<file path="config.mk">
export PLATFORM = ihp-sg13g2
export DESIGN_NAME = reset_sequencer
export DESIGN_NICKNAME = d
export VERILOG_FILES = /design/src/rtl/reset_sequencer.sv
export SDC_FILE = /design/constraint.sdc
export NUM_CORES = 1
export LEC_CHECK = 0
export ABC_AREA = 1
export BUFFER_PORTS_ARGS = -buffer_cell sg13g2_buf_4
export CAP_MARGIN = 20
export CELL_PAD_IN_SITES_DETAIL_PLACEMENT = 1
export CELL_PAD_IN_SITES_GLOBAL_PLACEMENT = 1
export CORE_ASPECT_RATIO = 0.9
export CORE_UTILIZATION = 41
export DETAILED_ROUTE_END_ITERATION = 10
export PLACE_DENSITY = 0.85
export SKIP_LAST_GASP = 1
export SLEW_MARGIN = 20
export SYNTH_ARGS = -nofsm -noshare
export SYNTH_HDL_FRONTEND = slang
export SYNTH_SLANG_ARGS = --single-unit
</file>
<file path="constraint.sdc">
create_clock -name clock -period 1.5 [get_ports clock]
set_clock_uncertainty 0.15 [all_clocks]
set_input_delay 0.075 -clock clock [delete_from_list [all_inputs] [get_ports clock]]
set_output_delay 0.075 -clock clock [all_outputs]
set_load 0.05 [all_outputs]
</file>
<file path="src/rtl/reset_sequencer.sv">
// Releases STAGES downstream reset domains in index order after the PLL-lock reset.
// It reports all_ready or a fault. The optional retry-on-timeout is enabled by RESET_SEQ_RETRY_EN.
module reset_sequencer #(
    parameter int unsigned STAGES      = 4,
    parameter int unsigned STAGE_DELAY = 16,
    parameter int unsigned TIMEOUT     = 1024
) (
    input  logic                                       clock,
    input  logic                                       reset,
    input  logic                                       restart,
    input  logic [STAGES-1:0]                          stage_ready,
    output logic [STAGES-1:0]                          stage_reset,
    output logic                                       all_ready,
    output logic                                       fault,
`ifdef RESET_SEQ_RETRY_EN
    output logic [1:0]                                 retry_count,
`endif
    output logic [(STAGES > 1 ? $clog2(STAGES) : 1)-1:0] fault_stage
);

    localparam int unsigned IDX_W   = (STAGES > 1) ? $clog2(STAGES) : 1;
    localparam int unsigned CNT_MAX = (TIMEOUT > STAGE_DELAY) ? TIMEOUT : STAGE_DELAY;
    localparam int unsigned CNT_W   = $clog2(CNT_MAX);

    localparam logic [CNT_W-1:0] DELAY_LAST   = CNT_W'(STAGE_DELAY - 1);
    localparam logic [CNT_W-1:0] TIMEOUT_LAST = CNT_W'(TIMEOUT - 1);
    localparam logic [IDX_W-1:0] IDX_LAST     = IDX_W'(STAGES - 1);

    typedef enum logic [2:0] {
        ST_HOLD,
        ST_DELAY,
        ST_WAIT,
        ST_RUN,
        ST_FAULT
    } state_t;

    state_t             state_q, state_d;
    logic [IDX_W-1:0]   idx_q, idx_d;
    logic [CNT_W-1:0]   cnt_q, cnt_d;
    logic [STAGES-1:0]  stage_reset_d;
    logic               all_ready_d;
    logic               fault_d;
    logic [IDX_W-1:0]   fault_stage_d;

    logic               ready_sel;
    logic [IDX_W-1:0]   lost_idx;
    logic               delay_done;
    logic               timed_out;
    logic               ready_lost;
    logic               restart_take;
    logic               retry_ok;

`ifdef RESET_SEQ_RETRY_EN
    logic [1:0]         retry_q, retry_d;
    assign retry_count = retry_q;
    assign retry_ok    = (retry_q != 2'd3);
`else
    assign retry_ok    = 1'b0;
`endif

    assign delay_done   = (cnt_q == DELAY_LAST);
    assign timed_out    = (cnt_q == TIMEOUT_LAST);
    assign ready_lost   = ~&stage_ready;
    assign restart_take = restart && ((state_q == ST_RUN) || (state_q == ST_FAULT));

    // Ready of the stage being waited on, and lowest-index stage that dropped ready.
    always_comb begin
        ready_sel = 1'b0;
        lost_idx  = '0;
        for (int i = int'(STAGES) - 1; i >= 0; i--) begin
            if (IDX_W'(i) == idx_q) ready_sel = stage_ready[i];
            if (!stage_ready[i])    lost_idx  = IDX_W'(i);
        end
    end

    // State and output registers.
    always_ff @(posedge clock) begin
        if (reset) begin
            state_q     <= ST_HOLD;
            idx_q       <= '0;
            cnt_q       <= '0;
            stage_reset <= '1;
            all_ready   <= 1'b0;
            fault       <= 1'b0;
            fault_stage <= '0;
`ifdef RESET_SEQ_RETRY_EN
            retry_q     <= 2'd0;
`endif
        end else begin
            state_q     <= state_d;
            idx_q       <= idx_d;
            cnt_q       <= cnt_d;
            stage_reset <= stage_reset_d;
            all_ready   <= all_ready_d;
            fault       <= fault_d;
            fault_stage <= fault_stage_d;
`ifdef RESET_SEQ_RETRY_EN
            retry_q     <= retry_d;
`endif
        end
    end

    // Next-state logic.
    always_comb begin
        state_d = state_q;
        idx_d   = idx_q;
        cnt_d   = cnt_q;
        if (restart_take) begin
            state_d = ST_HOLD;
            idx_d   = '0;
            cnt_d   = '0;
        end else begin
            case (state_q)
                ST_HOLD: begin
                    state_d = ST_DELAY;
                    cnt_d   = '0;
                end
                ST_DELAY: begin
                    if (delay_done) begin
                        state_d = ST_WAIT;
                        cnt_d   = '0;
                    end else begin
                        cnt_d = cnt_q + CNT_W'(1);
                    end
                end
                ST_WAIT: begin
                    if (ready_sel) begin
                        if (idx_q == IDX_LAST) begin
                            state_d = ST_RUN;
                        end else begin
                            state_d = ST_DELAY;
                            idx_d   = idx_q + IDX_W'(1);
                            cnt_d   = '0;
                        end
                    end else if (timed_out) begin
                        if (retry_ok) begin
                            state_d = ST_HOLD;
                            idx_d   = '0;
                            cnt_d   = '0;
                        end else begin
                            state_d = ST_FAULT;
                        end
                    end else begin
                        cnt_d = cnt_q + CNT_W'(1);
                    end
                end
                ST_RUN: begin
                    if (ready_lost) state_d = ST_FAULT;
                end
                ST_FAULT: begin
                    state_d = ST_FAULT;
                end
                default: begin
                    state_d = ST_HOLD;
                    idx_d   = '0;
                    cnt_d   = '0;
                end
            endcase
        end
    end

    // Next values of the registered outputs.
    always_comb begin
        stage_reset_d = stage_reset;
        all_ready_d   = all_ready;
        fault_d       = fault;
        fault_stage_d = fault_stage;
`ifdef RESET_SEQ_RETRY_EN
        retry_d       = retry_q;
`endif
        if (restart_take) begin
            stage_reset_d = '1;
            all_ready_d   = 1'b0;
            fault_d       = 1'b0;
            fault_stage_d = '0;
`ifdef RESET_SEQ_RETRY_EN
            retry_d       = 2'd0;
`endif
        end else begin
            case (state_q)
                ST_HOLD: begin
                    stage_reset_d = '1;
                end
                ST_DELAY: begin
                    if (delay_done) begin
                        for (int i = 0; i < int'(STAGES); i++) begin
                            if (IDX_W'(i) == idx_q) stage_reset_d[i] = 1'b0;
                        end
                    end
                end
                ST_WAIT: begin
                    if (ready_sel) begin
                        if (idx_q == IDX_LAST) begin
                            all_ready_d = 1'b1;
`ifdef RESET_SEQ_RETRY_EN
                            retry_d     = 2'd0;
`endif
                        end
                    end else if (timed_out) begin
                        stage_reset_d = '1;
                        if (retry_ok) begin
`ifdef RESET_SEQ_RETRY_EN
                            retry_d = retry_q + 2'd1;
`endif
                        end else begin
                            fault_d       = 1'b1;
                            all_ready_d   = 1'b0;
                            fault_stage_d = idx_q;
                        end
                    end
                end
                ST_RUN: begin
                    if (ready_lost) begin
                        stage_reset_d = '1;
                        all_ready_d   = 1'b0;
                        fault_d       = 1'b1;
                        fault_stage_d = lost_idx;
                    end
                end
                default: begin
                    stage_reset_d = stage_reset;
                end
            endcase
        end
    end

endmodule
</file>
# Word-level counts from Yosys, hierarchy flattened
# Index checks and enable logic that the tools add are counted.
# W data, S select, Z words.
[word_totals] register_bits=23 latchBits=0 ramBits=0 rom_bits=0 in_bits=7 output_inout_bits=8 memories=0
[classes] add_sub_neg=2 multipliers=0 div_mod_pow=0 order_cmp=0 eq_ne=24 shift=0 mux=44 bitwise=2 reduce_logical=19
[op_table] cell="$mux W10" n=4
[op_table] cell="$pmux W10 S3" n=1
[op_table] cell="$reduce_and A6 Y1" n=4
[op_table] cell="$mux W2" n=10
[op_table] cell="$ne A2 B2 Y1 const B" n=10
[op_table] cell="$mux W4" n=4
[op_table] cell="$pmux W4 S4" n=1
[op_table] cell="$mux W1" n=15
[op_table] cell="$pmux W3 S5" n=1
[op_table] cell="$mux W3" n=4
[op_table] cell="$ne A3 B3 Y1 const B" n=4
[op_table] cell="$reduce_and A4 Y1" n=3
[op_table] cell="$add A10 B1 Y10 const B" n=1
[op_table] cell="$eq A10 B10 Y1 const B" n=1
[op_table] cell="$eq A10 B4 Y1 const B" n=1
[op_table] cell="$reduce_and A3 Y1" n=3
[op_table] cell="$pmux W2 S2" n=2
[op_table] cell="$eq A3 B2 Y1 const B" n=2
[op_table] cell="$eq A2 B2 Y1 const A" n=2
[op_table] cell="$pmux W1 S2" n=2
[op_table] cell="$reduce_bool A4 Y1" n=1
[op_table] cell="$reduce_or A2 Y1" n=2
[op_table] cell="$reduce_or A4 Y1" n=1
[op_table] cell="$eq A3 B1 Y1 const B" n=1
[op_table] cell="10 further kinds" n=11

# Logic depth before layout (Yosys ltp)
# Gate-level depths: netlist (run 1).
[depth] depth_word=7 depth_mapped=12 mapped_depth_nobuf=12

# Least setup slack after synthesis (run 1)
# Ideal clock, no wire load.
[synth_path] kind="register -> register" startpoint="register cnt_q[2]" endpoint="register fault_stage[0] (netlist name)" setup_ps=120 t_arrival_ps=1281 required_ps=1230 slack_ps=-52 stages_incl_launch_ff=10 path_buffers=0 synth_period_minus_slack_ps=1552 cell_sequence="dfrbpq_1 -> inv_8 -> nor3_2 -> nand3_1 -> nor3_2 -> nand3_1 -> nand2_2 -> nand3_1 -> nand2b_1 -> nor2b_2"
[synth_between] elab_chain_cells=3
[synth_rtl] element="start, declared" line_no="39" text="logic [CNT_W-1:0] cnt_q, cnt_d;"
[synth_rtl] element="start signal, assigned" line_no="92" text="cnt_q <= cnt_d;"
[synth_rtl] element="$eq A10 B10 Y1" line_no="62" text="assign timed_out = (cnt_q == TIMEOUT_LAST);"
[synth_rtl] element="$ne A2 B2 Y1 (no source line)"
[synth_rtl] element="$reduce_and A4 Y1 (no source line)"
[synth_rtl] element="end signal, assigned" line_no="96" text="fault_stage <= fault_stage_d;"
[synth_rtl] element="end, declared" line_no="18" text="output logic [(STAGES > 1 ? $clog2(STAGES) : 1)-1:0] fault_stage"
# No other way between the ends.
# A chain may end at the register's enable or synchronous reset.

# Worst setup path after layout (run 1)
[layout_path] startpoint="register cnt_q[0]" endpoint="register cnt_q[2]"
[layout_between] elab_chain_cells=4 elab_cells_between_ends=9
[layout_rtl] element="$add A10 B1 Y10" line_no="123, 144"
[layout_rtl] element="$mux W10" line_no="135" text="end else if (timed_out) begin"
[layout_rtl] element="$mux W10" line_no="127" text="if (ready_sel) begin"
[layout_rtl] element="$pmux W10 S3" line_no="113" text="case (state_q)"
# Parallel ways exist; a longest one is shown, timed or not. The select of a mux whose other input is x is not followed.

==> flow_metrics.env, run 1 <==
export IMPL_cp_required_ns=1.41
export IMPL_rows=19
export IMPL_path_clk_slew_ns=0.05
export IMPL_p_per_area_nw_per_um2=688
export IMPL_die_w_um=118
export IMPL_drc=0
export IMPL_io_pins=15
export IMPL_path_max_fanout=8
export IMPL_final_cell_area_um2=3430
export IMPL_dieArea_um2=12900
export IMPL_arrival_ns=1.49
export IMPL_grt_usage_pct=6.11
export IMPL_coreArea_um2=5890
export IMPL_clk_path_buf_depth=2
export IMPL_cts_tree="done"
export IMPL_syn_inst=187
export IMPL_hold_viol_final=0
export IMPL_leakagePower_uw=0.137
export IMPL_gp_congestion=0.474
export IMPL_tapCellCount=0
export IMPL_cp_start_kind="flip-flop"
export IMPL_die_h_um=109
export IMPL_cp_num_buf_inv=2
export IMPL_num_antenna_cells=0
export IMPL_grt_pass1_vias=1572
export IMPL_routedWlPerCell_um=22.4
export IMPL_violations="setup timing"
export IMPL_fmax_mhz=637
export IMPL_cts_max_level=2
export IMPL_cts_made_buffers=5
export IMPL_ys_seq_area_share_pct=44.7
export IMPL_end_kind="flip-flop"
export IMPL_layout_cells_non_filler=272
export IMPL_period_share_pct=105
export IMPL_cp_slowest_cell="dfrbpq_2"
export IMPL_first_pass_iters=4
export IMPL_rsz0062_at_grt="true"
export IMPL_cp_top_family="simple AND/OR/NAND/NOR gates"
export IMPL_syn_to_final_growth_pct=36.2
export IMPL_grt_start_max_net_pins=9
export IMPL_worst_slack_ns=-0.0710
export IMPL_syn_avg_cell_area_um2=13.5
export IMPL_num_vias=1536
export IMPL_synth_seq_cells=23
export IMPL_antenna_found_initial=0
export IMPL_routed_via_density=5.65
export IMPL_ys_types=25
export IMPL_critical_path_cell_chain="nand2_2, nor3_2, nand3_1, nor3_2, nand3_1, buf_4, o21ai_1, buf_8, nand2_2, a21oi_1"
export IMPL_yosys_warnings=1
export IMPL_relSlewSlack_pct=90.8
export IMPL_postCtsHoldBufs=0
export IMPL_initial_utilization_pct=42.7
export IMPL_postRouteWirelength_mm=6.10
export IMPL_period_needed_ns=1.57
export IMPL_setup_violations=16
export IMPL_finalCoreUtilization_pct=58.2
export IMPL_worst_pin_slew_ns=0.232
export IMPL_status="complete, but fails checks"
export IMPL_grt_ovfl_total=0
export IMPL_crit_type="flip-flop to flip-flop"
export IMPL_port_buffer_count=14
export IMPL_clk_latency_ns=0.20
export IMPL_fill_cells=442
export IMPL_ant_nets=0
export IMPL_root_buffer="buf_4"
export IMPL_seq_area_um2=1140
export IMPL_grt_pass1_wl_mm=9.04
export IMPL_place_area_um2=3040
export IMPL_synth_area_um2=2520
export IMPL_slew_violations=0
export IMPL_drv_cap=0
export IMPL_hpwl_mm=3.99
export IMPL_nets=278
export IMPL_peakVddDrop_uv=5800
export IMPL_numClockSinks=23
export IMPL_drt_iter0_markers=107
export IMPL_placedCellCount=243
export IMPL_hold_class="primary input to flip-flop"
export IMPL_drv_fanout=0
export IMPL_drive_above_1_share_pct=23.9
export IMPL_multi_input_area_um2=1310
export IMPL_crit_path_max_incr_delay_ns=0.20
## what timing repair did
item,in CTS,in global routing
setup buffers,7,16
setup endpoints to repair,20,22
resized for setup,1,29
pin swaps,2,13
## report_power, final
group	switching (uW)	internal (uW)
Clock	150	140
Combinational	612	410
Sequential	55.1	990
## cell usage after synthesis, drive strengths merged
cell type | number | area (um^2)
dfrbpq | 23 | 1130
nand2b | 4 | 36.3
nand2 | 43 | 319
inv | 24 | 143
buf | 3 | 25.4
nor4 | 2 | 21.8
o21ai | 7 | 63.5
nand4 | 3 | 32.7
xor2 | 2 | 29.0
nand3 | 14 | 127
tiehi | 1 | 7.26
a21o | 1 | 12.7
a221oi | 1 | 14.5
a22oi | 2 | 21.7
nand3b | 3 | 38.1
xnor2 | 3 | 43.5
nor2 | 16 | 116
nor3 | 5 | 59.9
nor2b | 7 | 70.8
a21oi | 23 | 209
## worst reg2reg max path, stage by stage (launching register included)
cell	delay [ns]
dfrbpq_2	0.20
nand2_2	0.07
nor3_2	0.12
nand3_1	0.14
nor3_2	0.13
nand3_1	0.09
buf_4	0.10
o21ai_1	0.18
buf_8	0.15
nand2_2	0.05
a21oi_1	0.08
## cells by family after synthesis
family                    synth area share [%]
and+or+nand+nor                           32.6
AOI/OAI and AO/OA                         12.7
buffers and inverters                     6.70
DFF                                       44.7
xor gates and xnor gates                  2.88
other                                    0.288
## final timing paths
kind | startpoint | to | slack [ns] | depth (start not counted)
setup / recovery | cnt_q[0] | cnt_q[2] | -0.07 | 10
hold / removal | reset | cnt_q[9] | 0.05 | 4
setup reg to reg | cnt_q[0] | cnt_q[2] | -0.07 | 10
hold reg to reg | all_ready | all_ready | 0.15 | 2
## stage by stage
stage          setup TNS [ns]  hold WS [ns]  total power [uW]  setup slack, ns
6_report               -0.797        0.0477              2360          -0.0710
5_1_grt                 -2.71        0.0740              2500           -0.177
4_1_cts                -0.103        0.0315              2190          -0.0230
3_5_place_dp            -1.35         0.133              1890           -0.111
3_3_place_gp           -0.197         0.134              1880          -0.0363
2_1_floorplan          -0.208         0.102              1610          -0.0247
## metal layers
metal	wire, um	track usage [%]	up-vias
Metal5	0	0	-
Metal3	2790	9.94	46
Metal1	-	-	775
Metal2	3080	15.0	715
Metal4	226	0.184	0
## placed cells by master, fill, tap and decap left out, types with 5 or more instances in the layout
| cell type | netlist | routed |
|---|---|---|
| buf_1 | 1 | 37 |
| nand2_1 | 41 | 27 |
| tiehi | 1 | 23 |
| inv_1 | 23 | 22 |
| buf_4 | 0 | 21 |
| a21oi_1 | 23 | 17 |
| dfrbpq_1 | 23 | 17 |
| nand2_2 | 2 | 16 |
| nor2_1 | 16 | 15 |
| nand3_1 | 14 | 14 |
| o21ai_1 | 7 | 7 |
| a21oi_2 | 0 | 6 |
| dfrbpq_2 | 0 | 6 |
| buf_2 | 2 | 5 |
## registers in the layout, summed over array words and instances, names as in the netlist
| name | flops |
|---|---|
| stage_reset | 4 |
| state_q | 3 |
| all_ready | 1 |
| cnt_q | 10 |
| idx_q | 2 |
| fault_stage | 2 |
| fault | 1 |
## final cells by class
| class | count | area share (%) |
|---|---|---|
| Multi-Input combinational cell | 136 | 38.1 |
| Sequential cell | 23 | 33.2 |
| Timing Repair Buffer | 58 | 16.9 |
| Tie cell | 23 | 4.87 |
| Inverter | 24 | 4.29 |
| Clock buffer | 7 | 2.54 |
| Clock inverter | 1 | 0.159 |
Power figures use the tool's default switching activity.
==> inputs of run 2 (changes only) <==
Settings changed: CORE_ASPECT_RATIO 0.9 to 1.5.
==> run 2 against run 1 <==
Effect of this change:
- the run still ends with setup timing unresolved
- setup slack improved by 0.014 ns
- final cell count increased by 0.74%
- sequential share of layout area decreased by 0.59 points
- combinational power increased by 4%
- utilization increased by 0.13 points
- non-clock buffer count increased by 2
- register-to-register slack about the same
- routed wire length increased by 4.0%
- critical path type unchanged
- highest routed layer unchanged
==> flow_metrics.env, run 2 (synthesis gave the netlist of run 1 again) <==
export IMPL_status="complete, but fails checks"
export IMPL_port_buffer_count=14
export IMPL_routed_via_density=5.39
export IMPL_crit_path_max_incr_delay_ns=0.19
export IMPL_die_h_um=131
export IMPL_first_pass_iters=4
export IMPL_intPower_uw=1560
export IMPL_cp_slowest_cell="dfrbpq_2"
export IMPL_crit_type="flip-flop to flip-flop"
export IMPL_power_share_clock_pct=12.0
export IMPL_tapCellCount=0
export IMPL_pwr_share_comb_pct=44.4
export IMPL_cpMostUsedCell="nand3_1"
export IMPL_largestRegisters="cnt_q (10), stage_reset (4), state_q (3)"
export IMPL_antenna_found_initial=0
export IMPL_postCtsHoldBufs=0
export IMPL_path_clk_slew_ns=0.05
export IMPL_cp_top_family="simple AND/OR/NAND/NOR gates"
export IMPL_reg2reg_depth=11
export IMPL_cts_made_buffers=5
export IMPL_r2r_start="cnt_q[0]"
export IMPL_gp_congestion=0.436
export IMPL_drc=0
export IMPL_numClockSinks=23
export IMPL_finalCoreUtilization_pct=58.3
export IMPL_arrival_ns=1.48
export IMPL_setup_violations=14
export IMPL_worst_pin_slew_ns=0.220
export IMPL_num_vias=1477
export IMPL_period_needed_ns=1.56
export IMPL_cts_tree="done"
export IMPL_largest_reg_flops=10
export IMPL_slew_violations=0
export IMPL_root_buffer="buf_4"
export IMPL_layout_common_cells="buf_1, nand2_1, tiehi, buf_4, inv_1"
export IMPL_drv_cap=0
export IMPL_swShare_pct=34.9
export IMPL_grt_ovfl_total=0
export IMPL_dieArea_um2=13000
export IMPL_coreArea_um2=5990
export IMPL_die_w_um=99.0
export IMPL_cp_endpoint="fault_stage[0]"
export IMPL_io_pins=15
export IMPL_fmax_mhz=642
export IMPL_cp_depth=11
export IMPL_period_share_pct=104
export IMPL_end_kind="flip-flop"
export IMPL_power_frac_seq_pct=43.6
export IMPL_rsz0062_at_grt="true"
export IMPL_grt_pass1_wl_mm=9.32
export IMPL_clk_path_buf_depth=2
export IMPL_worst_slack_ns=-0.0574
export IMPL_critical_path_startpoint="cnt_q[0]"
export IMPL_relSlewSlack_pct=91.2
export IMPL_nets=280
export IMPL_cp_required_ns=1.42
export IMPL_drt_iter0_markers=102
export IMPL_drive_above_1_share_pct=28.5
export IMPL_leakagePower_uw=0.139
export IMPL_hold_viol_final=0
export IMPL_clk_latency_ns=0.20
export IMPL_path_max_fanout=7
export IMPL_rows=25
export IMPL_final_common_cell="buf_1"
export IMPL_num_antenna_cells=0
export IMPL_syn_to_final_growth_pct=38.6
export IMPL_cts_max_level=2
export IMPL_grt_usage_pct=6.59
export IMPL_grt_start_max_net_pins=9
export IMPL_peakVddDrop_uv=8390
export IMPL_grt_pass1_vias=1495
export IMPL_ant_nets=0
export IMPL_initial_utilization_pct=42.1
export IMPL_switchingPower_uw=836
export IMPL_violations="setup timing"
export IMPL_drv_fanout=0
export IMPL_finalPower_uw=2400
export IMPL_regMostFlops="cnt_q"
export IMPL_hpwl_mm=4.21
export IMPL_final_cell_area_um2=3490
export IMPL_cp_num_buf_inv=2
export IMPL_cp_start_kind="flip-flop"
export IMPL_p_per_area_nw_per_um2=687
export IMPL_critical_path_cell_chain="nand2_2, nor3_2, nand3_1, nor3_2, nand3_1, buf_4, nand2_2, nand3_1, buf_4, nand2b_1, nor2b_2"
export IMPL_place_area_um2=3050
export IMPL_routedWlPerCell_um=23.1
export IMPL_rrSetupSlack_ns=-0.06
export IMPL_postRouteWirelength_mm=6.34
export IMPL_rr_endpoint="fault_stage[0]"
export IMPL_hold_class="primary input to flip-flop"
[run 2: cell types whose count changed in the layout (fill, tap and decap cells not counted), moves of 2 or more]
cell / previous run / this run
a21oi_1: 17 / 14
buf_2: 5 / 10
buf_4: 21 / 23
buf_1: 37 / 33
a21oi_2: 6 / 9
[run 2: power by group through the flow]
stage | logic (uW) | registers, uW | clock network (uW)
final | 1060 | 1050 | 288
after global routing | 1160 | 1060 | 321
after CTS | 918 | 1040 | 295
after detailed placement | 878 | 1050 | 0
after global placement | 856 | 1050 | 0
after floorplan | 478 | 1140 | 0
[run 2: final cells by class]
class,instances,area [um^2]
multi-input cells,136,1340
fillers,453,2500
flip-flops and latches,23,1140
tie cells,23,167
clock buffers,7,87.1
repair buffers,60,601
inverters,24,149
clock inverters,1,5.44
[run 2: what timing repair did]
| item | in CTS | in global routing |
|---|---|---|
| gates resized for setup | 4 | 38 |
| pin swaps | 4 | 15 |
| endpoints found under the setup margin | 17 | 23 |
| setup buffers | 13 | 10 |
[run 2: worst reg2reg max path, delay by kind of cell (launching register included)]
kind,cells,stage delay (ns)
buffers and inverters,2,0.23
AND/OR/NAND/NOR,9,0.86
flip-flops,1,0.19
[run 2: stage by stage]
| stage | std cells | worst slack (ns) | hold slack (ns) | setup TNS (ns) |
|---|---|---|---|---|
| 2_1_floorplan | 209 | -0.0247 | 0.102 | -0.208 |
| 3_3_place_gp | 244 | 0.0190 | 0.140 | 0 |
| 3_5_place_dp | 244 | -0.0451 | 0.138 | -0.286 |
| 4_1_cts | 265 | -0.00279 | 0.0740 | -0.00279 |
| 5_1_grt | 274 | -0.157 | 0.0112 | -2.40 |
| 6_report | 274 | -0.0574 | 0.0127 | -0.440 |
[run 2: worst min-delay path by stage]
stage              start              to  slack, ns  depth (start not counted)
2_1_floorplan      reset  stage_reset[3]       0.10                          2
3_3_place_gp   all_ready       all_ready       0.14                          2
3_5_place_dp   all_ready       all_ready       0.14                          2
4_1_cts            reset        cnt_q[5]       0.07                          4
5_1_grt            reset        cnt_q[6]       0.01                          4
6_report           reset        cnt_q[4]       0.01                          4
[run 2: metal layers]
metal / global-route usage (%) / wire length (um) / vias to the layer above
Metal5: 0 / 0 / -
Metal4: 0 / 355 / 0
Metal3: 7.56 / 1880 / 47
Metal2: 20.1 / 4100 / 650
Metal1: - / - / 780
==> inputs of run 3 (changes only) <==
Settings changed: CELL_PAD_IN_SITES_DETAIL_PLACEMENT 1 to not set, CELL_PAD_IN_SITES_GLOBAL_PLACEMENT 1 to not set, CORE_ASPECT_RATIO 1.5 to not set, CORE_UTILIZATION 41 to 53.
Clock period 1.5 ns to 1.28 ns, I/O delays scaled along.
==> run 3 against run 2 <==
Effect of this change:
- the flow still finishes with violations (setup timing)
- final cell count grew 4.7%
- register-to-register slack got worse by 0.23 ns
- sequential share of layout area shrank 0.50 points
- sequential power up 15%
- routed wire length is 8.7% lower
- non-clock buffer count grew 13
- design area up 1.2%
- hold slack better by 0.040 ns
- utilization increased by 22 points
- via count up 8.4%
==> flow_metrics.env, run 3 (synthesis gave the netlist of run 1 again) <==
export IMPL_status="complete, but fails checks"
export IMPL_violations="setup timing"
export IMPL_nets=293
export IMPL_routed_via_density=5.58
export IMPL_hold_viol_final=0
export IMPL_cts_tree="done"
export IMPL_antenna_found_initial=0
export IMPL_rows=17
export IMPL_tapCellCount=0
export IMPL_cp_required_ns=1.22
export IMPL_clk_path_buf_depth=2
export IMPL_intPower_uw=1750
export IMPL_worst_pin_slew_ns=0.263
export IMPL_hpwl_mm=4.07
export IMPL_layout_cells_non_filler=287
export IMPL_postCtsHoldBufs=0
export IMPL_worst_slack_ns=-0.283
export IMPL_power_frac_seq_pct=45.2
export IMPL_crit_path_max_incr_delay_ns=0.23
export IMPL_io_pins=15
export IMPL_critical_path_startpoint="cnt_q[2]"
export IMPL_arrival_ns=1.50
export IMPL_hold_class="primary input to flip-flop"
export IMPL_end_kind="flip-flop"
export IMPL_peakVddDrop_uv=7350
export IMPL_num_antenna_cells=0
export IMPL_final_common_cell="buf_1"
export IMPL_ant_nets=0
export IMPL_setup_violations=23
export IMPL_drive_above_1_share_pct=23.0
export IMPL_drv_cap=0
export IMPL_path_clk_slew_ns=0.07
export IMPL_relSlewSlack_pct=89.5
export IMPL_slew_violations=0
export IMPL_grt_pass1_wl_mm=9.09
export IMPL_initial_utilization_pct=57.1
export IMPL_layout_common_cells="buf_1, nand2_1, tiehi"
export IMPL_cp_num_buf_inv=3
export IMPL_drc=0
export IMPL_path_max_fanout=4
export IMPL_power_share_clock_pct=9.1
export IMPL_rsz0062_at_grt="true"
export IMPL_fmax_mhz=640
export IMPL_numClockSinks=23
export IMPL_pwr_share_comb_pct=45.7
export IMPL_drv_fanout=0
export IMPL_syn_to_final_growth_pct=40.3
export IMPL_dr_wl_metal4_um=422
export IMPL_period_share_pct=122
export IMPL_dp_slack_ns=-0.185
export IMPL_num_vias=1601
export IMPL_grt_usage_pct=7.55
export IMPL_cp_start_kind="flip-flop"
export IMPL_postRouteWirelength_mm=5.79
export IMPL_grt_pass1_vias=1558
export IMPL_largestRegisters="cnt_q (10), stage_reset (4), state_q (3)"
export IMPL_cpMostUsedCell="nand3_1"
export IMPL_placedCellCount=271
export IMPL_grt_ovfl_total=0
export IMPL_grt_start_max_net_pins=9
export IMPL_hp_start="reset"
export IMPL_hold_path_cell_count=4
export IMPL_critical_path_cell_chain="inv_8, nor3_2, nand3_1, nor3_2, nand3_1, buf_2, nand2_2, nand3_1, buf_4, nand2b_1, nor2b_2"
export IMPL_cts_max_level=2
export IMPL_largest_reg_flops=10
export IMPL_first_pass_iters=4
export IMPL_metal3_length_mm=2.38
export IMPL_cts_made_buffers=5
export IMPL_min_delay_worst_endpoint="fault"
export IMPL_routedWlPerCell_um=20.2
export IMPL_leakagePower_uw=0.0766
export IMPL_dieArea_um2=10800
export IMPL_p_per_area_nw_per_um2=759
export IMPL_drt_iter0_markers=167
export IMPL_gp_congestion=0.479
export IMPL_coreArea_um2=4410
export IMPL_reg2reg_depth=11
export IMPL_rrSetupSlack_ns=-0.28
export IMPL_switchingPower_uw=929
export IMPL_swShare_pct=34.6
export IMPL_die_h_um=104
export IMPL_clk_latency_ns=0.20
export IMPL_cp_top_family="simple AND/OR/NAND/NOR gates"
export IMPL_port_buffer_count=14
export IMPL_period_needed_ns=1.56
export IMPL_cp_slowest_cell="dfrbpq_2"
export IMPL_die_w_um=104
export IMPL_wl_metal2_mm=2.98
export IMPL_crit_type="flip-flop to flip-flop"
export IMPL_rr_endpoint="fault_stage[1]"
export IMPL_root_buffer="buf_2"
export IMPL_regMostFlops="cnt_q"
export IMPL_r2r_start="cnt_q[2]"
run 3: final cells by class:
type	count	area (um^2)
multi-input combinational	136	1330
sequential	23	1130
fill	181	876
timing repair buffer	73	688
tie	23	167
inverter	24	147
clock buffer	7	59.9
clock inverter	1	5.44
run 3: power by group through the flow:
stage                     combinational, uW  sequential [uW]  clock [uW]
final                                  1230             1210         243
after global routing                   1340             1220         277
after CTS                              1150             1210         250
after detailed placement               1100             1220           0
after global placement                 1060             1220           0
after floorplan                         573             1330           0
run 3: worst max path at each step:
stage                      to  depth (start not counted)
2_1_floorplan  fault_stage[0]                          9
3_3_place_gp         cnt_q[4]                          9
3_5_place_dp   fault_stage[1]                          9
4_1_cts        fault_stage[0]                         11
5_1_grt              cnt_q[4]                          9
6_report       fault_stage[1]                         11
run 3: worst register-to-register path: cells and delay by family (launching register included):
kind	cells	stage delay [ns]
buf+inv	3	0.27
simple gates	8	0.79
flops	1	0.23
run 3: metal layers:
metal	vias to the layer above	track usage, %	share of wire, %
Metal5	-	0	0.069
Metal4	2	0	7.3
Metal3	71	10.7	41
Metal2	723	20.9	52
Metal1	805	-	-
run 3: repair_timing:
| action | CTS | global route |
|---|---|---|
| setup buffers | 6 | 2 |
| pin swaps | 4 | 5 |
| resized for setup | 10 | 14 |
| endpoints found under the setup margin | 23 | 23 |
run 3: stage by stage:
step           hold slack, ns  setup TNS (ns)  area [um^2]  power (uW)  utilization, %
2_1_floorplan          0.0535           -4.14         2710        1900               -
3_3_place_gp            0.134           -1.55         3290        2280            74.5
3_5_place_dp            0.152           -2.96         3290        2330            74.5
4_1_cts                0.0249           -2.58         3450        2610            78.1
5_1_grt                0.0485           -7.24         3530        2830            80.1
6_report               0.0527           -5.29         3530        2680            80.1
